**src/rtl/seq_cmp_pkg.sv**
```systemverilog
// Shared types and sizing helpers for the digit-serial magnitude comparator.
package seq_cmp_pkg;

  typedef enum logic [1:0] {
    IDLE = 2'd0,
    RUN  = 2'd1,
    DONE = 2'd2
  } seq_cmp_state_e;

  // One-hot comparison result: exactly one bit set while a result is presented.
  typedef struct packed {
    logic lt;
    logic eq;
    logic gt;
  } seq_cmp_res_t;

  // Number of DIGIT_W-bit digits in an N-bit operand.
  function automatic int seq_cmp_num_digits(input int n, input int digit_w);
    return n / digit_w;
  endfunction

  // Digit counter width: ceil(log2(D)), never less than one bit.
  function automatic int seq_cmp_cnt_w(input int n, input int digit_w);
    int d;
    d = n / digit_w;
    return (d <= 2) ? 1 : $clog2(d);
  endfunction

endpackage

```
**src/rtl/seq_cmp_digit.sv**
```systemverilog
// Combinational compare of one DIGIT_W-bit digit pair (unsigned).
module seq_cmp_digit #(
  parameter int DIGIT_W = 2
) (
  input  logic [DIGIT_W-1:0] a_digit_i,
  input  logic [DIGIT_W-1:0] b_digit_i,
  output logic               d_lt,
  output logic               d_gt
);

  assign d_lt = (a_digit_i < b_digit_i);
  assign d_gt = (a_digit_i > b_digit_i);

endmodule

```
**src/rtl/seq_comparator.sv**
```systemverilog
// Digit-serial unsigned magnitude comparator with valid/ready on both sides.
// Operands are scanned MSB-first, DIGIT_W bits per cycle; the first unequal
// digit decides the result through sticky flags.
// Optional feature: define SEQ_CMP_EARLY_EXIT_EN to leave the scan as soon as
// an unequal digit is found (variable latency). Undefined: fixed D+1 latency.
module seq_comparator
  import seq_cmp_pkg::*;
#(
  parameter int N       = 8,
  parameter int DIGIT_W = 2
) (
  input  logic         clk,
  input  logic         rst_n,
  input  logic         in_valid,
  output logic         in_ready,
  input  logic [N-1:0] a,
  input  logic [N-1:0] b,
  output logic         out_valid,
  input  logic         out_ready,
  output logic         lt,
  output logic         eq,
  output logic         gt
);

  localparam int D     = seq_cmp_num_digits(N, DIGIT_W);
  localparam int CNT_W = seq_cmp_cnt_w(N, DIGIT_W);
  localparam logic [CNT_W-1:0] LAST_CNT = CNT_W'(D - 1);

  seq_cmp_state_e   state_q;
  logic [N-1:0]     a_q, b_q;
  logic [CNT_W-1:0] cnt_q;
  logic             lt_f_q, gt_f_q;
  logic             lt_f_d, gt_f_d;
  logic             out_valid_q;
  seq_cmp_res_t     res_q;
  logic             d_lt, d_gt;
  logic             run_done;

  // Compare the current top digit of both shift registers.
  seq_cmp_digit #(
    .DIGIT_W (DIGIT_W)
  ) u_digit (
    .a_digit_i (a_q[N-1 -: DIGIT_W]),
    .b_digit_i (b_q[N-1 -: DIGIT_W]),
    .d_lt      (d_lt),
    .d_gt      (d_gt)
  );

  // Sticky flag update and RUN exit condition for the current digit.
  always_comb begin
    // NOTE: every signal driven here gets a value on every path, so no latch is inferred.
    lt_f_d   = lt_f_q | (~(lt_f_q | gt_f_q) & d_lt);
    gt_f_d   = gt_f_q | (~(lt_f_q | gt_f_q) & d_gt);
`ifdef SEQ_CMP_EARLY_EXIT_EN
    run_done = (cnt_q == LAST_CNT) || d_lt || d_gt;
`else
    run_done = (cnt_q == LAST_CNT);
`endif
  end

  // FSM, operand shift registers, digit counter, flags and registered result.
  always_ff @(posedge clk or negedge rst_n) begin
    if (!rst_n) begin
      // NOTE: operand registers are cleared on reset too, so no stale operand survives an abort.
      state_q     <= IDLE;
      a_q         <= '0;
      b_q         <= '0;
      cnt_q       <= '0;
      lt_f_q      <= 1'b0;
      gt_f_q      <= 1'b0;
      out_valid_q <= 1'b0;
      res_q       <= '0;
    end else begin
      // NOTE: non-blocking assignments so every register samples pre-edge values.
      unique case (state_q)
        IDLE: begin
          if (in_valid) begin
            a_q     <= a;
            b_q     <= b;
            cnt_q   <= '0;
            lt_f_q  <= 1'b0;
            gt_f_q  <= 1'b0;
            state_q <= RUN;
          end
        end
        RUN: begin
          a_q    <= a_q << DIGIT_W;
          b_q    <= b_q << DIGIT_W;
          lt_f_q <= lt_f_d;
          gt_f_q <= gt_f_d;
          if (run_done) begin
            state_q     <= DONE;
            out_valid_q <= 1'b1;
            res_q.lt    <= lt_f_d;
            res_q.gt    <= gt_f_d;
            res_q.eq    <= ~(lt_f_d | gt_f_d);
          end else begin
            cnt_q <= cnt_q + CNT_W'(1);
          end
        end
        DONE: begin
          if (out_ready) begin
            state_q     <= IDLE;
            out_valid_q <= 1'b0;
            res_q       <= '0;
          end
        end
        default: state_q <= IDLE;
      endcase
    end
  end

  assign in_ready  = (state_q == IDLE);
  assign out_valid = out_valid_q;
  assign lt        = res_q.lt;
  assign eq        = res_q.eq;
  assign gt        = res_q.gt;

endmodule

```
**config.mk**
```make
export PLATFORM = ihp-sg13g2
export DESIGN_NAME = seq_comparator
export DESIGN_NICKNAME = d
export VERILOG_FILES = /design/src/rtl/seq_cmp_pkg.sv /design/src/rtl/seq_cmp_digit.sv /design/src/rtl/seq_comparator.sv
export SDC_FILE = /design/constraint.sdc
export NUM_CORES = 1
export LEC_CHECK = 0
export ABC_AREA = 1
export BUFFER_PORTS_ARGS = -buffer_cell sg13g2_buf_2
export CORE_AREA = 30 30 108 111
export DETAILED_ROUTE_END_ITERATION = 8
export DIE_AREA = 0 0 138 141
export PLACE_DENSITY = 0.6
export RECOVER_POWER = 100
export SETUP_SLACK_MARGIN = 0.05
export SLEW_MARGIN = 20
export SYNTH_ARGS = -nofsm -noshare
export SYNTH_HDL_FRONTEND = slang
export SYNTH_SLANG_ARGS = --single-unit
```
**constraint.sdc**
```tcl
create_clock -name clk -period 1.16 [get_ports clk]
set_input_delay 0.116 -clock clk [delete_from_list [all_inputs] [get_ports clk]]
set_output_delay 0.116 -clock clk [all_outputs]
set_load 0.02 [all_outputs]
```
Yosys cells after proc, flatten, opt, wreduce, memory -nomap -nowiden
Index checks and enable logic that the tools add are counted.

cells by class
  multiply operators = 0
  $add $sub $neg = 1
  shift operators = 0
  divide/modulo/power cells = 0
  mux-type cells = 20
  reduce and logical (&&, ||, !) cells = 7
  magnitude comparators = 2
  equality and inequality tests = 7
  bitwise operators = 8

operators by type and width
  operator             number
  $pmux 8 s2           2
  $mux 8               2
  $mux 2               5
  $reduce_and 3->1     3
  $ne 2x2->1 const B   4
  $mux 3               2
  $pmux 1 s2           3
  $pmux 2 s3           1
  $pmux 3 s2           1
  $eq 2x2->1 const B   2
  $or 1x1->1           4
  $pmux 2 s2           1
  $reduce_bool 2->1    2
  $mux 1               3
  $add 2x1->2 const B  1
  $and 1x1->1          2
  $eq 2x1->1 const B   1
  $gt 2x2->1           1
  $logic_not 2->1      1
  $lt 2x2->1           1
  $not 1->1            2
  $reduce_and 2->1     1

storage, ports and cells
  memories kept = 0
  RAM bits = 0
  ROM bits = 0
  register bits = 26
  bits in latches = 0

Depth between registers and ports, before layout
Gate-level depths: netlist (run 1).

  depth in word-level cells = 8
  depth in mapped cells = 9
  gate-level depth less buffers = 9

Cells and area by module
Synthesis (run 1) repeated with hierarchy kept, for this count alone.

unflattened totals
  cell total of the unflattened synthesis = 151
  area total of the unflattened synthesis = 2445.8 µm²

modules (own cells, without submodules)
  module          area each (µm²)  instances  cells an instance
  seq_comparator  2336.9           1          139
  seq_cmp_digit   108.9            1          12

Worst setup path before layout (run 1)
Ideal clock, no wire load.

  path kind = register to register
  start = register state_q[0]
  end = register cnt_q[0]
  slack = 368 ps
  arrival = 669 ps
  buffers on the path = 0
  data required time = 1037 ps
  stages on the path, launching flop included = 5
  library setup time = 123 ps
  cells stage by stage = dfrbpq_1 -> nor2_1 -> nand2_1 -> nand2b_1 -> o21ai_1

on the way
  longest elaborated chain between the ends = 3
  elaborated cells between the ends (all ways) = 7

ends and longest elaborated chain
  what                                                              line                  RTL
  start: declaration                                                seq_comparator.sv:29  seq_cmp_state_e state_q;
  start signal: assignment                                          seq_comparator.sv:65  state_q <= IDLE;
  start signal: assignment                                          seq_comparator.sv:83  state_q <= RUN;
  start signal: assignment                                          seq_comparator.sv:92  state_q <= DONE;
  $logic_not 2->1 *                                                 n/a
  net in_ready                                                      seq_comparator.sv:15  output logic in_ready,
  $ne 2x2->1 (no line) / $reduce_bool 2->1 (equally long branches)  n/a
  $reduce_and 3->1 (no line)                                        n/a
  end signal: assignment                                            seq_comparator.sv:98  cnt_q <= cnt_q + CNT_W'(1);
  end: declaration                                                  seq_comparator.sv:31  logic [CNT_W-1:0] cnt_q;

Mark *: on every way through the listed nets, which the timed path passes. The rest lies on a longest branch.
A chain may end at the register's enable or synchronous reset.

Worst setup path after layout (run 1)
  start = register state_q[1]
  end = register eq (netlist name)

on the way
  longest elaborated chain between the ends = 3
  elaborated cells between the ends (all ways) = 7

ends and longest elaborated chain
  what                                                              line                  RTL
  $eq 2x1->1 / $eq 2x2->1 (equally long branches)                   seq_comparator.sv:75  unique case (state_q)
  $ne 2x2->1 (no line) / $reduce_bool 2->1 (equally long branches)  n/a
  $reduce_and 3->1 (no line)                                        n/a

Several ways; a longest one is shown, not always the timed one.

==> qor.yml, run 1 <==
setup_path:
  required_ns: 1.24
  critPathKind: "register to register"
  start_kind: "register"
  r2r_setup_slack_ns: 0.17
  r2r_start: "state_q[1]"
  crit_path_end_kind: "register"
  crit_fanout: 4
  r2r-end: "eq"
  crit_arrival_ns: 1.08
  worstRegToRegCells: 7
logic_synthesis:
  synth_top_cell_area_share_pct: 57.7
  syn_avg_cell_area_um2: 15.2
  ys_seq_area_share_pct: 57.7
  synthesis.nets: 165
  synth-seq-cells: 26
  netlist_top_cells_area: "dfrbpq_1 58%, nand2_1 11%, inv_1 6.2%"
  ys_types: 14
  syn_area_mm2: 0.00221
  yosys.area.top_type: "dfrbpq_1"
  synth_cells: 145
  ys_warn_count: 1
grt:
  grt_max_degree: 9
  grt.total_usage_pct: 3.10
  first_global_vias: 1110
  antenna_found_initial: 0
  gr-total-overflow: 0
  grt_pass1_wl_um: 6800
die:
  die_w_um: 138
  tap_cells: 0
  boundaryPins: 25
  num_rows: 21
  fp.dieArea_mm2: 0.0195
  core_area_mm2: 0.00617
  start_util_pct: 35.7
  die_h_um: 141
drt:
  wl_metal3_um: 1950
  first_pass_iters: 2
  first_iter_violations: 24
  ant_nets: 0
  wl_metal2_um: 2240
  wirelength_um: 4200
  wl_metal4_um: 9
  vias_per_cell: 5.50
  routedWlPerCell_um: 23.0
  drc_errors: 0
  vias: 1007
pwr:
  power.total_uw: 3410
  ir_worst_vdd_v: 0.00627
  power.leakage_uw: 0.234
  power.density_mw_per_mm2: 1350
cts:
  root_buffer: "buf_4"
  clk_pin_slew_worst_paths_ns: 0.05
  holdBufCountCts: 0
  cts_sinks: 26
  clk_path_buf_depth: 2
  cts_max_level: 2
  clk-insertion-delay-late_ns: 0.20
  ctsResizeCount: 0
  cts_setup_buffers: 0
  numCtsBuffers: 5
  cts_tree: "built"
placement:
  dpl.hpwl_um: 3380
  post_dp_cell_area_mm2: 0.00247
  gp_congestion: 0.489
  port_buffers: 24
sta:
  slew_viol_final: 0
  drv_fanout: 0
  fin_setup_tns_ns: 0
  relSlewSlack_pct: 86.2
  finClkSkew_ns: 0.00541
  setup_viol: 0
  clock.fmax_ghz: 1.01
  worstMarginPinSlew_ns: 0.346
  hold_viol_final: 0
  rsz0062_at_grt: "false"
  period_needed_ns: 0.993
  fin_crit_sh_pct: 85.6
layout:
  area.sequential_mm2: 0.00127
  final_design_area_no_fill_mm2: 0.00253
  multi_input_area_um2: 733
  synthToLayoutAreaGrowth_pct: 14.9
  layout_commonest_cell: "nand2_1"
  layout-drive-gt1-share_pct: 13.7
  diodes: 0
  final_cell_mix: "33 x nand2_1, 27 x inv_1, 26 x dfrbpq_1"
  fin_nets: 203
  fill_cells: 408
hold_path:
  hold_end: "state_q[1]"
  hold_path_class: "primary input to register"
  hp-start: "out_ready"
  holdPathStages: 2
run:
  drv_cap: 0
status:
  status: "finished, final reports clean"
-- per-layer routing --
| layer | global-route usage [%] | vias up | part of all wire, % |
|---|---|---|---|
| Metal2 | 7.22 | 440 | 53 |
| Metal4 | 0 | 0 | 0.21 |
| Metal5 | 0 | - | 0 |
| Metal1 | - | 564 | - |
| Metal3 | 5.41 | 3 | 46 |
-- area by class of cell --
cell class,instances,share of cell area (%)
flip-flops and latches,26,50.3
multi-input cells,87,28.9
repair buffers,36,11.6
inverters,27,5.94
clock buffers,5,2.86
clock inverters,2,0.429
-- stage by stage --
step	hold WS [ns]	cells	setup slack (ns)	utilization (%)
6_report	0.0713	183	0.167	41.1
2_1_floorplan	0.197	145	0.368	-
4_1_cts	0.0630	183	0.183	41.4
3_3_place_gp	0.273	176	0.233	40.1
5_1_grt	0.0679	183	0.0641	41.1
3_5_place_dp	0.283	176	0.199	40.1
-- report_power, final --
group          switching (µW)  internal [µW]
registers                 134           1830
clock network             192            165
logic                     711            387
total                    1040           2380
-- critical path, cell delays in order, from the launching register on --
cell      delay [ns]
dfrbpq_1        0.20
inv_2           0.04
nand2_1         0.11
nor3_1          0.19
inv_1           0.12
nor2_1          0.11
nand2_1         0.07
nand2_1         0.04
-- cells in the mapped netlist, drive strengths merged --
cell and n:
a21oi 15, o21ai 13, nand2b 1, nand3 2
a22oi 12, nor3 1, buf 5, nor2 10
inv 27, nand2 33, dfrbpq 26
-- state kept, by name, summed over array words and instances (netlist names) --
register	count
gt_f_q	1
out_valid	1
lt	1
eq	1
a_q	8
lt_f_q	1
gt	1
cnt_q	2
b_q	8
state_q	2
-- how the worst max path moves through the flow --
stage,start,end
2_1_floorplan,state_q[0],cnt_q[0]
4_1_cts,state_q[0],a_q[4]
5_1_grt,state_q[0],a_q[7]
6_report,state_q[1],eq
3_5_place_dp,state_q[0],a_q[4]
3_3_place_gp,state_q[0],b_q[7]
-- cell families (layout without fill, tap and decap cells) --
group / after synthesis / count (layout) / share of synthesized area [%]
flops: 26 / 26 / 57.7
compound gates: 40 / 40 / 17.4
buf+inv: 32 / 70 / 8.55
simple gates: 47 / 47 / 16.3
(Power assumes the default switching activity.)
==> run 2, diff against run 1 <==
- REMOVE_ABC_BUFFERS: default -> 1
==> qor.yml, run 2 (synthesis results as in run 1) <==
status:
  status: "finished, final reports clean"
pwr:
  power.density_mw_per_mm2: 1340
  power.leakage_uw: 0.232
  power.total_uw: 3390
  ir_worst_vdd_v: 0.0118
setup_path:
  crit_arrival_ns: 1.06
  critPathCapture: "b_q[3]"
  crit_family: "buffers and inverters"
  slowest_stage: "dfrbpq_1"
  crit_path_end_kind: "register"
  crit_start: "state_q[0]"
  start_kind: "register"
  crit_fanout: 8
  worstRegToRegCells: 5
  cp_num_cells: 5
  r2r-end: "b_q[3]"
  r2r_start: "state_q[0]"
  r2r_setup_slack_ns: 0.16
  required_ns: 1.22
  slowest_delay_ns: 0.22
  critPathKind: "register to register"
  worst-path-buf-inv: 2
  cp_cell_sequence: "nand2_2 > inv_1 > buf_1 > nand2_1 > a22oi_1"
grt:
  top_usage_layer: "Metal2"
  grt_use_metal3_pct: 4.34
  antenna_found_initial: 0
  grt.total_usage_pct: 2.93
  grtUsagemetal2_pct: 7.80
  grtUsagemetal4_pct: 0
  gr-total-overflow: 0
  grt_max_degree: 9
  first_global_vias: 1072
  grt_pass1_wl_um: 6310
sta:
  drv_fanout: 0
  fin_crit_sh_pct: 86.2
  rsz0062_at_grt: "false"
  period_needed_ns: 1.00
  finClkSkew_ns: 0.00247
  relSlewSlack_pct: 87.3
  setup_viol: 0
  worstMarginPinSlew_ns: 0.319
  hold_viol_final: 0
  slew_viol_final: 0
  clock.fmax_ghz: 1.00
hold_path:
  hold_path_class: "primary input to register"
  holdPathStages: 2
layout:
  fill_cells: 414
  fin_nets: 203
  layout_commonest_cell: "nand2_1"
  layout-drive-gt1-share_pct: 14.2
  final_cell_mix: "32 x nand2_1, 28 x inv_1, 26 x dfrbpq_1"
  synthToLayoutAreaGrowth_pct: 15.0
  diodes: 0
  postLayoutCoreUtil_pct: 41.1
  reg_top3: "a_q: 8 flops, b_q: 8 flops"
die:
  die_h_um: 141
  start_util_pct: 35.7
  fp.dieArea_mm2: 0.0195
  tap_cells: 0
  die_w_um: 138
  boundaryPins: 25
  core_area_mm2: 0.00617
  num_rows: 21
cts:
  clk-insertion-delay-late_ns: 0.19
  cts_setup_buffers: 0
  cts_sinks: 26
  numCtsBuffers: 5
  ctsResizeCount: 0
  holdBufCountCts: 0
  root_buffer: "buf_4"
  cts_max_level: 2
  cts_tree: "built"
  clk_pin_slew_worst_paths_ns: 0.05
  clk_path_buf_depth: 2
drt:
  vias: 984
  first_pass_iters: 4
  wirelength_um: 3950
  vias_per_cell: 5.38
  first_iter_violations: 53
  routedWlPerCell_um: 21.6
  ant_nets: 0
  drc_errors: 0
  wl_metal2_um: 2340
  wl_metal3_um: 1540
  wl_metal4_um: 73
run:
  drv_cap: 0
placement:
  gp_congestion: 0.501
  dpl.hpwl_um: 3220
  port_buffers: 24
run 2: final cells by class:
class / instances / area, µm² / area share, %
Inverter: 27 / 149 / 5.86
Sequential cell: 26 / 1270 / 50.2
Clock buffer: 5 / 72.6 / 2.86
Timing Repair Buffer: 36 / 296 / 11.7
Multi-Input combinational cell: 87 / 737 / 29.0
Clock inverter: 2 / 10.9 / 0.429
run 2: metal layers:
metal	share of wire, %	vias to the layer above
Metal4	1.8	0
Metal3	39	10
Metal5	0	-
Metal2	59	411
Metal1	-	563
run 2: how the worst min path moves through the flow:
stage / startpoint / endpoint / slack [ns]
after floorplan: out_ready / state_q[1] / 0.20
after CTS: out_ready / state_q[1] / 0.06
after global routing: out_ready / state_q[1] / 0.06
final: out_ready / state_q[1] / 0.07
after global placement: out_ready / state_q[1] / 0.27
after detailed placement: out_valid / out_valid / 0.28
run 2: worst reg2reg max path: stages, from the launching register on:
cell and delay (ns):
dfrbpq_1 0.22, nand2_2 0.14, inv_1 0.15, buf_1 0.19, nand2_1 0.08, a22oi_1 0.09
run 2: power by group:
part / switching (µW) / internal (µW)
logic: 704 / 380
clock network: 182 / 164
registers: 136 / 1830
run 2: stage by stage:
stage	TNS (ns)	hold slack (ns)	instance area [µm²]	instances	setup WS, ns
after CTS	0	0.0633	2560	183	0.149
after floorplan	-1.25	0.197	2170	140	-0.0758
after global placement	0	0.267	2470	176	0.248
final	0	0.0715	2540	183	0.160
after detailed placement	0	0.278	2470	176	0.172
after global routing	0	0.0643	2540	183	0.0478
==> run 3, diff against run 2 <==
- ABC_AREA: 1 -> default
- CORE_AREA: 30 30 108 111 -> 30 30 109 112
- DIE_AREA: 0 0 138 141 -> 0 0 139 142
- PLACE_DENSITY: 0.6 -> 0.59
==> qor.yml, run 3 <==
hold_path:
  hp-start: "out_ready"
  hold_end: "state_q[1]"
  holdPathStages: 2
  hold_path_class: "primary input to register"
sta:
  relSlewSlack_pct: 83.0
  fin_crit_sh_pct: 90.8
  clock.fmax_ghz: 0.949
  drv_fanout: 0
  whs_ns: 0.0769
  rsz0062_at_grt: "false"
  setup_ws_ns: 0.107
  setup_viol: 0
  finClkSkew_ns: 0.00395
  period_needed_ns: 1.05
  worstMarginPinSlew_ns: 0.425
  hold_viol_final: 0
  slew_viol_final: 0
  fin_setup_tns_ns: 0
logic_synthesis:
  ys_types: 23
  synth_top_cell_area_share_pct: 56.5
  ys_warn_count: 1
  synth_common_cells: "27 x a22oi_1, 26 x dfrbpq_1, 22 x o21ai_1"
  synth.most_common_cell: "a22oi_1"
  ys_seq_area_share_pct: 56.5
  synth-seq-cells: 26
  syn_avg_cell_area_um2: 17.2
  netlist_top_cells_area: "dfrbpq_1 56%, a22oi_1 13%, o21ai_1 8.8%"
  yosys.area.top_type: "dfrbpq_1"
  ys.flop_type: "dfrbpq_1"
  syn_area_mm2: 0.00226
  synth_cells: 131
layout:
  postLayoutCoreUtil_pct: 41.1
  final_cell_mix: "27 x a22oi_1, 26 x dfrbpq_1, 22 x o21ai_1, 22 x buf_2, 18 x buf_1"
  synthToLayoutAreaGrowth_pct: 13.7
  reg_top3: "a_q: 8 flops, b_q: 8 flops"
  layout_commonest_cell: "a22oi_1"
  layout-drive-gt1-share_pct: 17.2
  area.sequential_mm2: 0.00127
  multi_input_area_um2: 846
  fill_cells: 405
  fin_nets: 189
  final_design_area_no_fill_mm2: 0.00257
  diodes: 0
grt:
  antenna_found_initial: 0
  grt_max_degree: 9
  gr-total-overflow: 0
  grt.total_usage_pct: 3.25
  first_global_vias: 1128
  grt_pass1_wl_um: 6990
setup_path:
  r2r_start: "state_q[0]"
  crit_family: "simple AND/OR/NAND/NOR gates"
  worstRegToRegCells: 5
  worst-path-buf-inv: 1
  slowest_stage: "nand2_1"
  r2r_setup_slack_ns: 0.11
  cp_cell_sequence: "buf_1 > nor2b_2 > nand2_1 > nor2_2 > a22oi_1"
  start_kind: "register"
  crit_arrival_ns: 1.12
  slowest_delay_ns: 0.26
  critPathKind: "register to register"
  r2r-end: "lt"
  crit_fanout: 8
  crit_path_end_kind: "register"
  required_ns: 1.23
placement:
  port_buffers: 24
  dp_slack_ns: 0.206
  gp_congestion: 0.500
  post_dp_cell_area_mm2: 0.00247
  dpl.hpwl_um: 3590
die:
  die_h_um: 142
  num_rows: 21
  boundaryPins: 25
  die_w_um: 139
  tap_cells: 0
  start_util_pct: 36.1
  core_area_mm2: 0.00625
  fp.dieArea_mm2: 0.0197
pwr:
  power.density_mw_per_mm2: 1260
  ir_worst_vdd_v: 0.00543
  power.leakage_uw: 0.239
drt:
  drc_errors: 0
  vias: 1066
  routedWlPerCell_um: 27.2
  wirelength_um: 4600
  vias_per_cell: 6.31
  ant_nets: 0
  first_pass_iters: 4
  first_iter_violations: 50
cts:
  root_buffer: "buf_4"
  cts_sinks: 26
  cts_tree: "built"
  numCtsBuffers: 5
  clk_path_buf_depth: 2
  cts_max_level: 2
  clk_pin_slew_worst_paths_ns: 0.05
  holdBufCountCts: 0
  clk-insertion-delay-late_ns: 0.19
run:
  drv_cap: 0
status:
  status: "finished, final reports clean"
## run 3: changes by cell type in the layout (fill, tap and decap cells not counted), moves of 2 or more
cell	delta
nand2b_1	+3
o21ai_1	+9
buf_2	+3
nor3_1	+2
a22oi_1	+15
inv_1	-20
nand2_1	-19
a21oi_1	-12
nor2_1	-3
## run 3: worst max-delay path by stage
stage / from / endpoint / depth (start not counted)
final: state_q[0] / lt / 5
after global routing: state_q[0] / eq / 5
after CTS: state_q[0] / in_ready / 5
after detailed placement: state_q[0] / in_ready / 5
after global placement: state_q[0] / in_ready / 5
after floorplan: state_q[0] / lt / 4
## run 3: kinds of logic after synthesis
logic type / count (synthesis) / share of synthesized area, %
AO/OA/AOI/OAI: 53 / 23.6
flip-flops: 26 / 56.5
buffers and inverters: 15 / 5.95
AND/OR/NAND/NOR: 37 / 14.0
## run 3: area by class of cell
cell class / instances / area share (%)
clock inverter: 2 / 0.424
sequential: 26 / 49.6
timing repair buffer: 40 / 12.9
inverter: 6 / 1.27
clock buffer: 5 / 2.83
multi-input combinational: 90 / 33.0
## run 3: timing repair
action,4_1_cts,5_1_grt
setup endpoints to repair,1,1
setup buffers,0,3
resized for setup,2,1
## run 3: through the flow
| stage | power [µW] | std cells |
|---|---|---|
| 6_report | 3240 | 169 |
| 5_1_grt | 3420 | 169 |
| 4_1_cts | 3250 | 166 |
| 3_5_place_dp | 2890 | 159 |
| 3_3_place_gp | 2850 | 159 |
| 2_1_floorplan | 2520 | 122 |
## run 3: per-layer routing
| metal | global-route usage (%) | vias up | wire length [µm] |
|---|---|---|---|
| Metal5 | 0 | - | 0 |
| Metal4 | 0 | 0 | 44 |
| Metal3 | 5.21 | 12 | 2040 |
| Metal2 | 8.14 | 483 | 2520 |
| Metal1 | - | 571 | - |
## run 3: worst register-to-register path: stages (launching register included)
cell      delay, ns
dfrbpq_1       0.21
buf_1          0.09
nor2b_2        0.20
nand2_1        0.26
nor2_2         0.08
a22oi_1        0.08
## run 3: where the power goes
| part | switching [µW] | total [µW] | internal [µW] |
|---|---|---|---|
| Sequential | 190 | 1920 | 1730 |
| Clock | 191 | 355 | 165 |
| Combinational | 579 | 964 | 385 |
